### config.mk
export PLATFORM = ihp-sg13g2
export DESIGN_NAME = bus_master_seq
export DESIGN_NICKNAME = d
export VERILOG_FILES = /design/src/rtl/bus_master_pkg.sv /design/src/rtl/bus_watchdog.sv /design/src/rtl/bus_master_seq.sv
export SDC_FILE = /design/constraint.sdc
export NUM_CORES = 1
export LEC_CHECK = 0
export ABC_AREA = 1
export BUFFER_PORTS_ARGS = -buffer_cell sg13g2_buf_4
export CAP_MARGIN = 20
export CELL_PAD_IN_SITES_DETAIL_PLACEMENT = 1
export CELL_PAD_IN_SITES_GLOBAL_PLACEMENT = 2
export CORE_ASPECT_RATIO = 1.5
export CORE_UTILIZATION = 25
export CTS_BUF_LIST = sg13g2_buf_2
export DETAILED_ROUTE_END_ITERATION = 10
export PLACE_DENSITY_LB_ADDON = 0.1
export SLEW_MARGIN = 10
export SYNTH_ARGS = -nofsm -noshare
export SYNTH_HDL_FRONTEND = slang
export SYNTH_SLANG_ARGS = --single-unit
### constraint.sdc
create_clock -name clk -period 5.5 [get_ports clk]
set_clock_uncertainty 0.2 [all_clocks]
set_input_delay 1.1 -clock clk [delete_from_list [all_inputs] [get_ports clk]]
set_output_delay 1.1 -clock clk [all_outputs]
set_load 0.005 [all_outputs]
### src/rtl/bus_master_pkg.sv
// Shared types and constants for the peripheral-bus master.
package bus_master_pkg;

    localparam int unsigned BUS_AW  = 32;
    localparam int unsigned BUS_DW  = 32;
    localparam int unsigned BUS_BEW = 4;

    typedef enum logic [2:0] {
        ST_IDLE,
        ST_ISSUE,
        ST_WAIT,
        ST_CHECK,
        ST_RESP
    } state_t;

    // Poll termination test: compare only the bits selected by mask.
    function automatic logic poll_match(
        input logic [BUS_DW-1:0] rd_data,
        input logic [BUS_DW-1:0] cmp_data,
        input logic [BUS_DW-1:0] mask
    );
        return ((rd_data & mask) == (cmp_data & mask));
    endfunction

endpackage

### src/rtl/bus_watchdog.sv
// Load/clear saturating down-counter; expired while the count sits at zero.
module bus_watchdog #(
    parameter int unsigned WIDTH = 16
) (
    input  logic             clk,
    input  logic             rst,
    input  logic             load,
    input  logic [WIDTH-1:0] load_val,
    input  logic             clear,
    input  logic             tick,
    output logic             expired
);

    logic [WIDTH-1:0] count;

    // Load wins over clear; ticks stop at zero so the count never wraps.
    always_ff @(posedge clk) begin
        if (rst) begin
            count <= '0;
        end else if (load) begin
            count <= load_val;
        end else if (clear) begin
            count <= '0;
        end else if (tick && (count != '0)) begin
            count <= count - 1'b1;
        end
    end

    assign expired = (count == '0);

endmodule

### src/rtl/bus_master_seq.sv
// Single-outstanding command-to-bus master with hardware read-poll and a
// ready-timeout watchdog on every bus transaction.
module bus_master_seq
    import bus_master_pkg::*;
#(
    parameter int unsigned TIMEOUT  = 255,
    parameter int unsigned POLL_MAX = 1023
) (
    input  logic               clk,
    input  logic               rst,
    input  logic               cmd_valid,
    output logic               cmd_ready,
    input  logic               cmd_wr,
    input  logic               cmd_poll,
    input  logic [BUS_AW-1:0]  cmd_addr,
    input  logic [BUS_DW-1:0]  cmd_data,
    input  logic [BUS_DW-1:0]  cmd_mask,
    input  logic [BUS_BEW-1:0] cmd_be,
    output logic               rsp_valid,
    input  logic               rsp_ready,
    output logic [BUS_DW-1:0]  rsp_data,
    output logic               rsp_err,
    output logic               rsp_timeout,
    output logic               enable,
    output logic               wr_en,
    output logic [BUS_AW-1:0]  addr,
    output logic [BUS_DW-1:0]  i_data,
    output logic [BUS_BEW-1:0] be,
    input  logic               ready,
    input  logic [BUS_DW-1:0]  o_data,
    input  logic               bus_err
);

    // Watchdog is loaded with TIMEOUT-1 on the edge that raises enable, so it
    // reads zero on the TIMEOUT-th enable cycle.
    localparam logic [15:0] WD_LOAD    = 16'(TIMEOUT - 1);
    localparam logic [15:0] POLL_LIMIT = 16'(POLL_MAX);

    state_t             state;
    logic               out_of_reset;
    logic               cmd_poll_q;
    logic [BUS_DW-1:0]  cmd_data_q;
    logic [BUS_DW-1:0]  cmd_mask_q;
    logic [BUS_DW-1:0]  rd_data_q;
    logic               rd_err_q;
    logic [15:0]        attempts;

    logic accept;
    logic finish_ok;
    logic retry;
    logic wd_load;
    logic wd_clear;
    logic wd_tick;
    logic wd_expired;

    assign cmd_ready = (state == ST_IDLE) && out_of_reset;

    // Decode of handshakes, poll outcome and watchdog controls.
    always_comb begin
        accept    = cmd_valid && cmd_ready;
        finish_ok = !cmd_poll_q || rd_err_q || poll_match(rd_data_q, cmd_data_q, cmd_mask_q);
        retry     = !finish_ok && (attempts < POLL_LIMIT);
        wd_load   = ((state == ST_IDLE) && accept) || ((state == ST_CHECK) && retry);
        wd_clear  = (state == ST_RESP);
        wd_tick   = ((state == ST_ISSUE) || (state == ST_WAIT)) && !ready;
    end

    bus_watchdog #(
        .WIDTH (16)
    ) u_watchdog (
        .clk      (clk),
        .rst      (rst),
        .load     (wd_load),
        .load_val (WD_LOAD),
        .clear    (wd_clear),
        .tick     (wd_tick),
        .expired  (wd_expired)
    );

    // Main sequencer; bus and response outputs are registered here.
    // enable rises on the accept/retry edge itself, so ISSUE is the first
    // enable cycle and must already honour a zero-wait ready.
    always_ff @(posedge clk) begin
        if (rst) begin
            state        <= ST_IDLE;
            out_of_reset <= 1'b0;
            enable       <= 1'b0;
            wr_en        <= 1'b0;
            addr         <= '0;
            i_data       <= '0;
            be           <= '0;
            rsp_valid    <= 1'b0;
            rsp_data     <= '0;
            rsp_err      <= 1'b0;
            rsp_timeout  <= 1'b0;
            cmd_poll_q   <= 1'b0;
            cmd_data_q   <= '0;
            cmd_mask_q   <= '0;
            rd_data_q    <= '0;
            rd_err_q     <= 1'b0;
            attempts     <= '0;
        end else begin
            out_of_reset <= 1'b1;
            case (state)
                ST_IDLE: begin
                    if (accept) begin
                        enable     <= 1'b1;
                        wr_en      <= cmd_wr && !cmd_poll;
                        addr       <= cmd_addr;
                        i_data     <= (cmd_wr && !cmd_poll) ? cmd_data : '0;
                        be         <= cmd_be;
                        cmd_poll_q <= cmd_poll;
                        cmd_data_q <= cmd_data;
                        cmd_mask_q <= cmd_mask;
                        attempts   <= '0;
                        state      <= ST_ISSUE;
                    end
                end
                ST_ISSUE, ST_WAIT: begin
                    if (ready) begin
                        enable    <= 1'b0;
                        rd_data_q <= wr_en ? '0 : o_data;
                        rd_err_q  <= bus_err;
                        if (cmd_poll_q) begin
                            attempts <= attempts + 16'd1;
                        end
                        state <= ST_CHECK;
                    end else if (wd_expired) begin
                        enable      <= 1'b0;
                        rsp_valid   <= 1'b1;
                        rsp_data    <= '0;
                        rsp_err     <= 1'b0;
                        rsp_timeout <= 1'b1;
                        state       <= ST_RESP;
                    end else begin
                        state <= ST_WAIT;
                    end
                end
                ST_CHECK: begin
                    if (finish_ok) begin
                        rsp_valid   <= 1'b1;
                        rsp_data    <= rd_data_q;
                        rsp_err     <= rd_err_q;
                        rsp_timeout <= 1'b0;
                        state       <= ST_RESP;
                    end else if (retry) begin
                        enable <= 1'b1;
                        state  <= ST_ISSUE;
                    end else begin
                        rsp_valid   <= 1'b1;
                        rsp_data    <= '0;
                        rsp_err     <= 1'b0;
                        rsp_timeout <= 1'b1;
                        state       <= ST_RESP;
                    end
                end
                ST_RESP: begin
                    if (rsp_ready) begin
                        rsp_valid   <= 1'b0;
                        rsp_data    <= '0;
                        rsp_err     <= 1'b0;
                        rsp_timeout <= 1'b0;
                        state       <= ST_IDLE;
                    end
                end
                default: state <= ST_IDLE;
            endcase
        end
    end

endmodule

======== Yosys cells after proc, flatten, opt, wreduce, memory -nomap -nowiden ========
Index checks and enable logic that the tools add are counted.
storage, ports and cells
  flip-flop bits (word level) ............. 239
  output and inout port bits .............. 106
  word-level logic and storage cells ...... 111
operators by class
  add/sub/neg operators ................... 2
  order comparisons ....................... 1
  equality and inequality tests ........... 15
  mux-type cells .......................... 41
  bitwise operators ....................... 2
  reduce and logical (&&, ||, !) cells .... 31
operators with widths
  kind                                                                    count
  32-bit 2-to-1 mux                                                       7
  32-bit one-hot mux with 3 select lines                                  1
  32-bit bitwise AND                                                      2
  16-bit 2-to-1 mux                                                       3
  32-bit equality test                                                    1
  16-bit one-hot mux with 2 select lines                                  1
  8-bit 2-to-1 mux                                                        3
  3-bit 2-to-1 mux                                                        6
  16-bit by 1-bit adder with 16-bit output, second input constant         1
  16-bit zero test                                                        1
  16-bit by 10-bit < comparator with 1-bit output, second input constant  1
  16-bit nonzero test                                                     1
  16-bit by 1-bit subtractor with 16-bit output, second input constant    1
  1-bit 2-to-1 mux                                                        15
  2-bit != test, second input constant                                    7
  1-bit one-hot mux with 3 select lines                                   4
  3-bit one-hot mux with 4 select lines                                   1
  5-bit AND reduction                                                     2
  3-bit nonzero test                                                      3
  1-bit logical AND                                                       8
  3-bit by 2-bit equality test with 1-bit output, second input constant   2
  2-bit AND reduction                                                     3
  1-bit zero test                                                         4
  1-bit logical OR                                                        4
  other kinds (10)                                                        10

======== Depth between registers and ports, before layout ========
Gate-level depths: netlist of run 1.
  depth in word-level cells ............... 8
  gate-level depth with buffers ........... 16
  depth with buffers taken out ............ 15

======== By module ========
From an unflattened synthesis of run 1, not the netlist that was laid out.
unflattened totals
  cell total of the unflattened synthesis .. 1,300
  area, all modules ....................... 20,400.7 um2
modules (own cells, without submodules)
  module          instances  cells each  area an instance (um2)
  bus_master_seq  1          1,135       18,329.1
  bus_watchdog    1          165         2,071.6

======== Least setup slack after synthesis of run 1 ========
Ideal clock, no wire load.
  path kind ............................... input -> register
  start point ............................. input port ready
  end point ............................... register attempts[15]
  library setup time ...................... 126 ps
  arrival ................................. 1,989 ps
  data required time ...................... 5,174 ps
  slack ................................... 3,185 ps
  cell stages on the path ................. 10
  path buffers ............................ 0
  cells stage by stage .................... nor2b_1 a21oi_2 nor2_2 nand3_1 nor3_2 and2_1 nand2_2 inv_2 nand2b_2 a21oi_1
between the ends
  cells in the longest elaborated chain, start to end .. 2
RTL lines
  what                           RTL line               text
  start, declared                bus_master_seq.sv:29   input logic ready,
  2-bit != test (no line)        n/a
  4-bit AND reduction (no line)  n/a
  end signal, assigned           bus_master_seq.sv:125  attempts <= attempts + 16'd1;
  end, declared                  bus_master_seq.sv:46   logic [15:0] attempts;
Every way passes these cells.
A chain may end at the register's enable or synchronous reset.

======== Final worst setup path of run 1 ========
  start point ............................. input port cmd_valid
  end point ............................... register cmd_data_q[24]
between the ends
  cells in the longest elaborated chain, start to end .. 2
RTL lines
  what                           RTL line               text
  start, declared                bus_master_seq.sv:11   input logic cmd_valid,
  1-bit logical AND              bus_master_seq.sv:60   accept = cmd_valid && cmd_ready;
  2-bit AND reduction (no line)  n/a
  end signal, assigned           bus_master_seq.sv:113  cmd_data_q <= cmd_data;
  end, declared                  bus_master_seq.sv:42   logic [BUS_DW-1:0] cmd_data_q;
Every way passes these cells.

==> results of run 1 <==
==> tightest hold or removal path, stage by stage, from the launching register on <==
cell and delay [ns]:
dfrbpq_1 0.18, inv_1 0.04, a21oi_1 0.05
==> cell usage in the layout (no fill, tap or decap), types with 8 or more instances in the layout <==
master,netlist,routed
nor2b_1,25,25
tiehi,1,239
nand2b_1,11,11
nor3_1,20,20
o21ai_1,79,79
nor2_1,91,91
inv_1,111,140
buf_4,0,245
nor2_2,44,44
xor2_1,8,8
buf_1,68,105
dfrbpq_1,239,239
buf_2,0,81
or2_1,15,15
nand2_1,304,304
nand3_1,67,67
a21oi_1,185,185
==> power breakdown <==
group | internal (mW) | switching, mW | total (mW)
Sequential | 2.75 | 0.140 | 2.89
Clock | 0.305 | 0.478 | 0.787
Combinational | 0.525 | 0.727 | 1.25
==> stage by stage <==
step	util (%)	power (mW)
3_5_place_dp	31.7	4.22
5_1_grt	32.8	5.26
4_1_cts	32.8	5.00
2_1_floorplan	-	3.79
6_report	32.8	4.93
3_3_place_gp	31.7	4.21
==> worst max path at each step <==
stage | start | end | depth (start not counted)
3_5_place_dp | cmd_valid | i_data[15] | 7
5_1_grt | state[1] | i_data[16] | 9
6_report | cmd_valid | cmd_data_q[24] | 11
2_1_floorplan | ready | attempts[15] | 10
4_1_cts | cmd_valid | i_data[16] | 7
3_3_place_gp | cmd_valid | i_data[20] | 7
==> area by class of cell <==
cell class / count / area, sq um
inverter: 114 / 626
clock buffer: 81 / 735
clock inverter: 30 / 165
tie: 239 / 1730
fill: 6009 / 54700
multi-input combinational: 877 / 7460
sequential: 239 / 11700
timing repair buffer: 350 / 4320
==> state kept, by name, indices dropped and copies added (netlist names), 3 cells and up <==
| register | cells |
|---|---|
| attempts | 16 |
| rd_data_q | 32 |
| cmd_data_q | 32 |
| addr | 32 |
| rsp_data | 32 |
| cmd_mask_q | 32 |
| u_watchdog.count | 16 |
| state | 3 |
| be | 4 |
| i_data | 32 |
==> layer usage <==
metal / up-vias / global-route usage (%)
Metal1: 5338 / -
Metal2: 4184 / 15.9
Metal3: 31 / 12.1
Metal4: 2 / 0.0452
Metal5: - / 0
==> kinds of logic after synthesis <==
family	synth area share [%]
DFF	56.8
AOI/OAI and AO/OA	11.8
xor gates and xnor gates	0.915
buffers and inverters	7.00
and+or+nand+nor	23.5
other	0.0352
==> qor.csv, run 1 <==
stage,metric,value,unit
status,status,"finished, violations left",
status,violations,max-fanout violations,
timing,hold_viol_final,0,
drt,antenna_left,0,
synthesis,ys_ff_latch,239,
min_path,holdPathEnd,cmd_mask_q[21],
timing,setup_ws,2.74,ns
clock_network,clock_tree.root_cell,buf_2,
synthesis,synth_area_leader_cell,dfrbpq_1,
clock_network,path_clk_slew,0.05,ns
global_routing,grt_first_pass_wirelength,80.6,mm
drt,wl_metal3,26.3,mm
synthesis,netlist_top_cells_count,"nand2_1 (304), dfrbpq_1 (239), a21oi_1 (185), inv_1 (111), nor2_1 (91)",
floorplan,rows,92,
placed_design,place_area,0.0259,sq mm
global_routing,grt_usage,6.94,%
finish,drive_above_1_share,20.1,%
synthesis,yosysMostFrequentCell,nand2_1,
global_routing,grt_pass1_vias,10900,
drt,route.detailed.drc,0,
global_routing,grt-ovfl-total,0,
finish,diodes,0,
finish,fin_nets,2037,
setup_path,start_kind,input pin,
drt,routed_via_density,4.95,
synthesis,postSynthCellCount,1310,
timing,slew_headroom,62.9,%
synthesis,synth_area,0.0206,sq mm
floorplan,nWellTaps,0,
drt,wl_metal4,204,microns
setup_path,r2r_cells,13,
setup_path,crit_type,in -> reg,
timing,worst_pin_slew,0.929,ns
floorplan,core,0.0815,sq mm
finish,areaGrowthSynthToFinish,29.7,%
placed_design,place_congestion,0.542,
timing,setup_viol,0,
floorplan,die-area,0.104,sq mm
clock_network,cts_htree_levels,4,
setup_path,crit_buf_inv,8,
setup_path,critPathSlowestCell,buf_1,
setup_path,rr_endpoint,cmd_data_q[24],
drt,detail_route.wl_per_cell,28.3,microns
clock_network,cts_buffers,76,
placed_design,port_buffers,245,
synthesis,synth_top_cell_area_share,56.8,%
drt,wl,54.6,mm
finish,design_area,0.0268,sq mm
placed_design,preCtsSetupSlack,2.07,ns
floorplan,die_y,387,microns
min_path,whs_path_depth,2,
finish,final_cells,1930,
timing,min_period,2.76,ns
synthesis,avgSynthCellArea,15.7,sq um
clock_network,cts.path.max_buffers,3,
drt,top_layer_used,Metal5,
clock_network,clock_sinks,239,
placed_design,dp_cells,1819,
setup_path,arrival,2.93,ns
setup_path,ff2ff_setup_slack,2.87,ns
setup_path,crit_top_cell,buf_1,
min_path,hold_start,cmd_mask_q[21],
synthesis,yosysUniqueCellTypes,29,
floorplan,fp.dieW,270,microns
synthesis,yosysSeqAreaShare,56.8,%
synthesis,synthTopCellsByArea,"dfrbpq_1 (57%), nand2_1 (11%), a21oi_1 (8.1%), o21ai_1 (3.5%), nor2_1 (3.2%)",
clock_network,cts_tree,built,
clock_network,insertion_delay,0.53,ns
global_routing,grt_antenna_before_repair,1,
setup_path,critical_path_required,5.67,ns
placed_design,hpwl,44.5,mm
floorplan,ios,246,
clock_network,cts_post_setup_buffers_inserted,0,
global_routing,grt_max_degree,17,
synthesis,yosysWarnings,1,
drt,dr.pass1.iters,4,
run,max_cap_violations,0,
timing,hold_ws,0.0975,ns
power,power_leakage,3360,nW
timing,drv_fanout,1,
clock_network,cts_hold_buffers,0,
setup_path,crit_chain,buf_4 -> and2_1 -> buf_1 -> buf_1 -> buf_1 -> buf_1 -> buf_1 -> buf_1 -> buf_1 -> nand2_1 -> a21oi_1,
synthesis,ys.flop_type,dfrbpq_1,
timing,rsz0062_at_grt,false,
setup_path,reg2reg_from,state[1],
timing,post-route-period-util,50.2,%
setup_path,crit_path_end_kind,register,
timing,slew_viol_final,0,
power,vdd_ir_drop_max,6000,uV
floorplan,initial_utilization,25.3,%
setup_path,critical_path.top_delay_family,buffers and inverters,
setup_path,slowest_delay,0.23,ns
setup_path,crit_path_max_fanout,8,
min_path,hold_class,reg -> reg,
clock_network,cts.repair.resized,0,
drt,wl_metal2,28.1,mm
timing,setup_tns,0,ns
timing,max_freq,363,MHz
drt,vias,9555,
drt,drt_iter0_drc,321,
power,power.density,184,mW/mm^2
No activity file was read; power rests on OpenSTA's default activity.
==> run 2: changes to the inputs <==
Clock period 5.5 ns to 2.5 ns, I/O delays scaled along.
==> qor.csv, run 2 (synthesized netlist as in run 1, its figures left out) <==
stage,metric,value,unit,change
status,status,"finished, violations left",,unchanged
status,violations,max-fanout violations,,unchanged
setup_path,reg2reg_from,u_watchdog.count[0],,was state[1]
global_routing,grt_antenna_before_repair,1,,unchanged
setup_path,crit_start,u_watchdog.count[0],,was cmd_valid
finish,areaGrowthSynthToFinish,41.4,%,was 29.7%
finish,final_common_cell,nand2_1,,unchanged
power,power_frac_comb,26.9,%,was 25.4%
placed_design,port_buffers,245,,unchanged
global_routing,grt_first_pass_wirelength,83.9,mm,was 80.6 mm
floorplan,die-area,0.104,sq mm,unchanged
global_routing,grt_usage,7.14,%,was 6.94%
timing,post-route-period-util,86.7,%,
power,power.density,379,mW/mm^2,was 184 mW/mm^2
timing,setup_viol,0,,unchanged
clock_network,path_clk_slew,0.06,ns,was 0.05 ns
finish,fillerInstances,5872,,was 6009
timing,max_freq,461,MHz,
setup_path,crit_path_end_kind,register,,unchanged
setup_path,r2r_cells,15,,was 13
timing,slew_headroom,88.1,%,was 62.9%
clock_network,clock_sinks,239,,unchanged
clock_network,clock_tree.root_cell,buf_2,,unchanged
power,vdd_ir_drop_max,5670,uV,was 6000 uV
global_routing,grt-ovfl-total,0,,unchanged
floorplan,initial_utilization,25.3,%,unchanged
finish,fin_nets,2192,,was 2037
drt,wl_metal2,29.5,mm,was 28.1 mm
drt,dr.pass1.iters,4,,unchanged
global_routing,grt_max_degree,17,,unchanged
setup_path,crit_path_max_fanout,8,,unchanged
power,pwr-share-seq,57.5,%,was 58.6%
floorplan,nWellTaps,0,,unchanged
placed_design,hpwl,44.9,mm,was 44.5 mm
clock_network,cts.path.max_buffers,3,,unchanged
timing,hold_ws,0.106,ns,was 0.0975 ns
setup_path,rr_endpoint,rsp_data[17],,was cmd_data_q[24]
timing,hold_viol_final,0,,unchanged
drt,wl_metal4,205,microns,was 204 microns
timing,rsz0062_at_grt,false,,unchanged
drt,antenna_left,0,,unchanged
placed_design,place_congestion,0.542,,about the same
setup_path,critical_path_required,2.69,ns,was 5.67 ns
setup_path,ff2ff_setup_slack,0.33,ns,was 2.87 ns
timing,setup_tns,0,ns,unchanged
clock_network,cts_tree,built,,unchanged
drt,wl_metal3,26.4,mm,was 26.3 mm
setup_path,start_kind,register,,was input pin
finish,final_cell_mix,"nand2_1 (304), buf_4 (248), dfrbpq_1 (239), tiehi (239), a21oi_1 (185)",,"was nand2_1 (304), buf_4 (245), dfrbpq_1 (239), tiehi (239), a21oi_1 (185)"
drt,detail_route.wl_per_cell,27.0,microns,was 28.3 microns
floorplan,core,0.0815,sq mm,unchanged
setup_path,cp-endpoint,rsp_data[17],,was cmd_data_q[24]
drt,top_layer_used,Metal5,,unchanged
global_routing,grt_pass1_vias,11600,,was 10900
drt,routed_via_density,4.90,,was 4.95
drt,vias,10200,,was 9555
floorplan,die_y,387,microns,unchanged
timing,worst_pin_slew,0.297,ns,was 0.929 ns
drt,drt_iter0_drc,336,,was 321
timing,slew_viol_final,0,,unchanged
power,power_leakage,3260,nW,was 3360 nW
power,switchingPower,3.00,mW,was 1.34 mW
setup_path,crit_type,reg -> reg,,was in -> reg
timing,drv_fanout,1,,unchanged
timing,min_period,2.17,ns,
floorplan,rows,92,,unchanged
clock_network,cts_htree_levels,4,,unchanged
drt,wl,56.1,mm,was 54.6 mm
setup_path,arrival,2.36,ns,was 2.93 ns
placed_design,dp_cells,1837,,was 1819
power,clkPwrFrac,15.6,%,was 16.0%
floorplan,ios,246,,unchanged
finish,final_cells,2079,,was 1930
finish,drive_above_1_share,19.5,%,was 20.1%
floorplan,fp.dieW,270,microns,unchanged
power,swShare,27.1,%,was 27.3%
power,internal_power,8.06,mW,was 3.58 mW
clock_network,insertion_delay,0.53,ns,about the same
drt,route.detailed.drc,0,,unchanged
clock_network,cts_buffers,77,,was 76
run,max_cap_violations,0,,unchanged
min_path,hold_class,reg -> reg,,unchanged
clock_network,cts_post_setup_buffers_inserted,0,,unchanged
-- run 2: critical path, stage by stage (launching register included) --
cell and delay, ns:
dfrbpq_1 0.22, nor2_2 0.08, nand2_2 0.07, nor2_2 0.08
nand2_2 0.08, nor3_2 0.14, nand3_1 0.14, nor3_2 0.13
nand3_1 0.17, nand2b_2 0.07, nor2b_2 0.17, buf_2 0.18
buf_1 0.16, nand2_1 0.07, nand2_1 0.05, nor2_2 0.03
-- run 2: cell type report --
class | count | area (sq um) | area share (%)
Sequential cell | 239 | 11700 | 40.2
Multi-Input combinational cell | 877 | 7460 | 25.6
Timing Repair Buffer | 504 | 6740 | 23.1
Tie cell | 239 | 1730 | 5.95
Clock buffer | 81 | 735 | 2.52
Inverter | 114 | 626 | 2.15
Clock inverter | 24 | 138 | 0.473
Antenna cell | 1 | 5.44 | 0.0187
-- run 2: stage by stage --
| stage | setup slack, ns | area, sq um | util [%] | total power [mW] |
|---|---|---|---|---|
| floorplan | 0.738 | 22400 | - | 8.34 |
| global placement | 0.317 | 26100 | 32.0 | 9.30 |
| detailed placement | 0.290 | 26100 | 32.0 | 9.35 |
| CTS | 0.260 | 29100 | 35.8 | 11.2 |
| global route | 0.0180 | 29100 | 35.8 | 11.8 |
| finish | 0.333 | 29200 | 35.8 | 11.1 |
-- run 2: worst min path at each step --
| stage | start | end | cells past startpoint |
|---|---|---|---|
| after floorplan | cmd_mask_q[28] | cmd_mask_q[28] | 2 |
| after global placement | u_watchdog.count[12] | u_watchdog.count[12] | 2 |
| after detailed placement | u_watchdog.count[12] | u_watchdog.count[12] | 2 |
| after CTS | cmd_wr | i_data[31] | 4 |
| after global routing | cmd_wr | i_data[31] | 4 |
| final | u_watchdog.count[12] | u_watchdog.count[12] | 2 |
-- run 2: timing repair --
item                                    in CTS  in global routing
hold buffers                               136                  0
endpoints found under the setup margin       0                  1
endpoints found under the hold margin      167                  0
gates resized for setup                      0                  1
-- run 2: layer usage --
metal,global-route usage [%],vias to the layer above
Metal1,-,5650
Metal2,16.8,4504
Metal3,12.1,37
Metal4,0,2
Metal5,0,-
-- run 2: power by group through the flow --
stage	clock network, mW	registers (mW)	logic [mW]
final	1.73	6.36	2.97
after global routing	1.98	6.43	3.37
after detailed placement	0	6.47	2.88
after CTS	1.78	6.39	3.03
after floorplan	0	6.34	2.00
after global placement	0	6.46	2.84
==> run 3: changes to the inputs <==
Settings changed: CORE_ASPECT_RATIO 1.5 to unset.
Clock period 2.5 ns to 2.8 ns, I/O delays scaled along.
==> qor.csv, run 3 (synthesized netlist as in run 1, its figures left out) <==
stage,metric,value,unit,change
global_routing,grt_usage,7.09,%,was 7.14%
setup_path,crit_path_max_fanout,8,,unchanged
timing,rsz0062_at_grt,false,,unchanged
timing,drv_fanout,1,,unchanged
floorplan,core,0.0812,sq mm,was 0.0815 sq mm
timing,setup_tns,0,ns,unchanged
clock_network,cts_buffers,82,,was 77
floorplan,ios,246,,unchanged
power,power_leakage,3230,nW,was 3260 nW
global_routing,grt_antenna_before_repair,1,,unchanged
min_path,whs_path_depth,2,,unchanged
finish,drive_above_1_share,19.5,%,about the same
clock_network,clock_tree.root_cell,buf_2,,unchanged
timing,setup_ws,0.596,ns,was 0.333 ns
drt,antenna_left,0,,unchanged
clock_network,path_clk_slew,0.06,ns,about the same
finish,final_cell_mix,"nand2_1 (304), buf_4 (245), dfrbpq_1 (239), tiehi (239), a21oi_1 (185)",,"was nand2_1 (304), buf_4 (248), dfrbpq_1 (239), tiehi (239), a21oi_1 (185)"
run,max_cap_violations,0,,unchanged
setup_path,crit_type,reg -> reg,,unchanged
placed_design,hpwl,44.2,mm,was 44.9 mm
floorplan,nWellTaps,0,,unchanged
floorplan,fp.dieW,322,microns,was 270 microns
global_routing,grt-ovfl-total,0,,unchanged
power,switchingPower,2.64,mW,was 3.00 mW
finish,areaGrowthSynthToFinish,41.6,%,was 41.4%
power,vdd_ir_drop_max,5880,uV,was 5670 uV
floorplan,initial_utilization,25.4,%,was 25.3%
timing,max_freq,454,MHz,was 461 MHz
power,clkPwrFrac,16.9,%,was 15.6%
timing,slew_viol_final,0,,unchanged
timing,hold_viol_final,0,,unchanged
drt,vias,10200,,about the same
finish,design_area,0.0292,sq mm,about the same
power,power_frac_comb,25.7,%,was 26.9%
drt,route.detailed.drc,0,,unchanged
drt,detail_route.wl_per_cell,26.7,microns,was 27.0 microns
timing,hold_ws,0.103,ns,was 0.106 ns
finish,final_cells,2092,,was 2079
status,status,"finished, violations left",,unchanged
power,power.density,339,mW/mm^2,was 379 mW/mm^2
power,swShare,26.7,%,was 27.1%
drt,routed_via_density,4.85,,was 4.90
drt,wl,55.8,mm,was 56.1 mm
power,internal_power,7.26,mW,was 8.06 mW
setup_path,crit_path_end_kind,register,,unchanged
floorplan,die-area,0.104,sq mm,about the same
setup_path,r2r_cells,15,,unchanged
placed_design,place_congestion,0.555,,was 0.542
min_path,hold_class,reg -> reg,,unchanged
clock_network,cts_tree,built,,unchanged
global_routing,grt_first_pass_wirelength,82.4,mm,was 83.9 mm
clock_network,cts.path.max_buffers,3,,unchanged
floorplan,die_y,322,microns,was 387 microns
timing,post-route-period-util,78.7,%,was 86.7%
finish,fin_nets,2192,,unchanged
setup_path,arrival,2.42,ns,was 2.36 ns
power,pwr-share-seq,57.4,%,was 57.5%
power,fin_total_pwr,9.90,mW,was 11.1 mW
setup_path,start_kind,register,,unchanged
placed_design,dp_cells,1832,,was 1837
timing,slew_headroom,85.5,%,was 88.1%
clock_network,cts_htree_levels,4,,unchanged
clock_network,clock_sinks,239,,unchanged
floorplan,rows,75,,was 92
setup_path,critical_path_required,3.02,ns,was 2.69 ns
timing,worst_pin_slew,0.363,ns,was 0.297 ns
global_routing,grt_pass1_vias,11500,,was 11600
clock_network,cts_post_setup_buffers_inserted,0,,unchanged
timing,setup_viol,0,,unchanged
drt,drt_iter0_drc,268,,was 336
global_routing,grt_max_degree,17,,unchanged
status,violations,max-fanout violations,,unchanged
finish,final_common_cell,nand2_1,,unchanged
finish,utilization,35.9,%,was 35.8%
placed_design,place_area,0.0260,sq mm,was 0.0261 sq mm
clock_network,cts.repair.resized,0,,unchanged
clock_network,insertion_delay,0.55,ns,was 0.53 ns
finish,diodes,0,,was 1
placed_design,port_buffers,245,,unchanged
placed_design,preCtsSetupSlack,0.529,ns,was 0.290 ns
timing,min_period,2.20,ns,was 2.17 ns
drt,dr.pass1.iters,4,,unchanged
[run 3: cell types whose count changed in the layout (fill, tap and decap cells not counted)]
cell       previous run  this run
antennanp             1         0
buf_1               108       114
buf_2                91       101
buf_4               248       245
buf_8                 2         0
inv_1               131       136
inv_2                 7         5
[run 3: area by class of cell]
type	count	area (sq um)
Multi-Input combinational cell	877	7460
Clock buffer	97	880
Tie cell	239	1730
Inverter	114	626
Timing Repair Buffer	499	6640
Sequential cell	239	11700
Fill cell	5878	52000
Clock inverter	27	151
[run 3: what timing repair did]
| item | in CTS | in global routing |
|---|---|---|
| endpoints found under the setup margin | 0 | 0 |
| hold buffers | 120 | 16 |
| endpoints found under the hold margin | 137 | 27 |
[run 3: final timing paths]
path	slack (ns)	start	end
setup / recovery	0.60	u_watchdog.count[1]	rsp_data[24]
hold / removal	0.10	cmd_mask_q[24]	cmd_mask_q[24]
setup reg to reg	0.60	u_watchdog.count[1]	rsp_data[24]
hold reg to reg	0.10	cmd_mask_q[24]	cmd_mask_q[24]
[run 3: power groups by stage]
stage                     logic [mW]  clock network, mW  registers, mW
final                           2.54               1.67           5.69
after global routing            2.90               1.91           5.75
after CTS                       2.58               1.72           5.71
after detailed placement        2.46                  0           5.78
after global placement          2.43                  0           5.77
after floorplan                 1.79                  0           5.66
[run 3: critical path: stages (launching register included)]
cell and delay [ns]:
dfrbpq_1 0.21, nor2_2 0.09, nand2_2 0.07, nor2_2 0.08
nand2_2 0.09, nor3_2 0.15, nand3_1 0.15, nor3_2 0.12
nand3_1 0.17, nand2b_2 0.06, nor2b_2 0.15, buf_2 0.15
buf_1 0.20, nand2_1 0.08, nand2_1 0.05, nor2_2 0.03
[run 3: metal layers]
| layer | vias up | global-route usage, % | wire, microns |
|---|---|---|---|
| Metal3 | 21 | 13.1 | 28200 |
| Metal4 | 2 | 0 | 297 |
| Metal1 | 5651 | - | - |
| Metal5 | - | 0 | 18 |
| Metal2 | 4477 | 15.4 | 27200 |
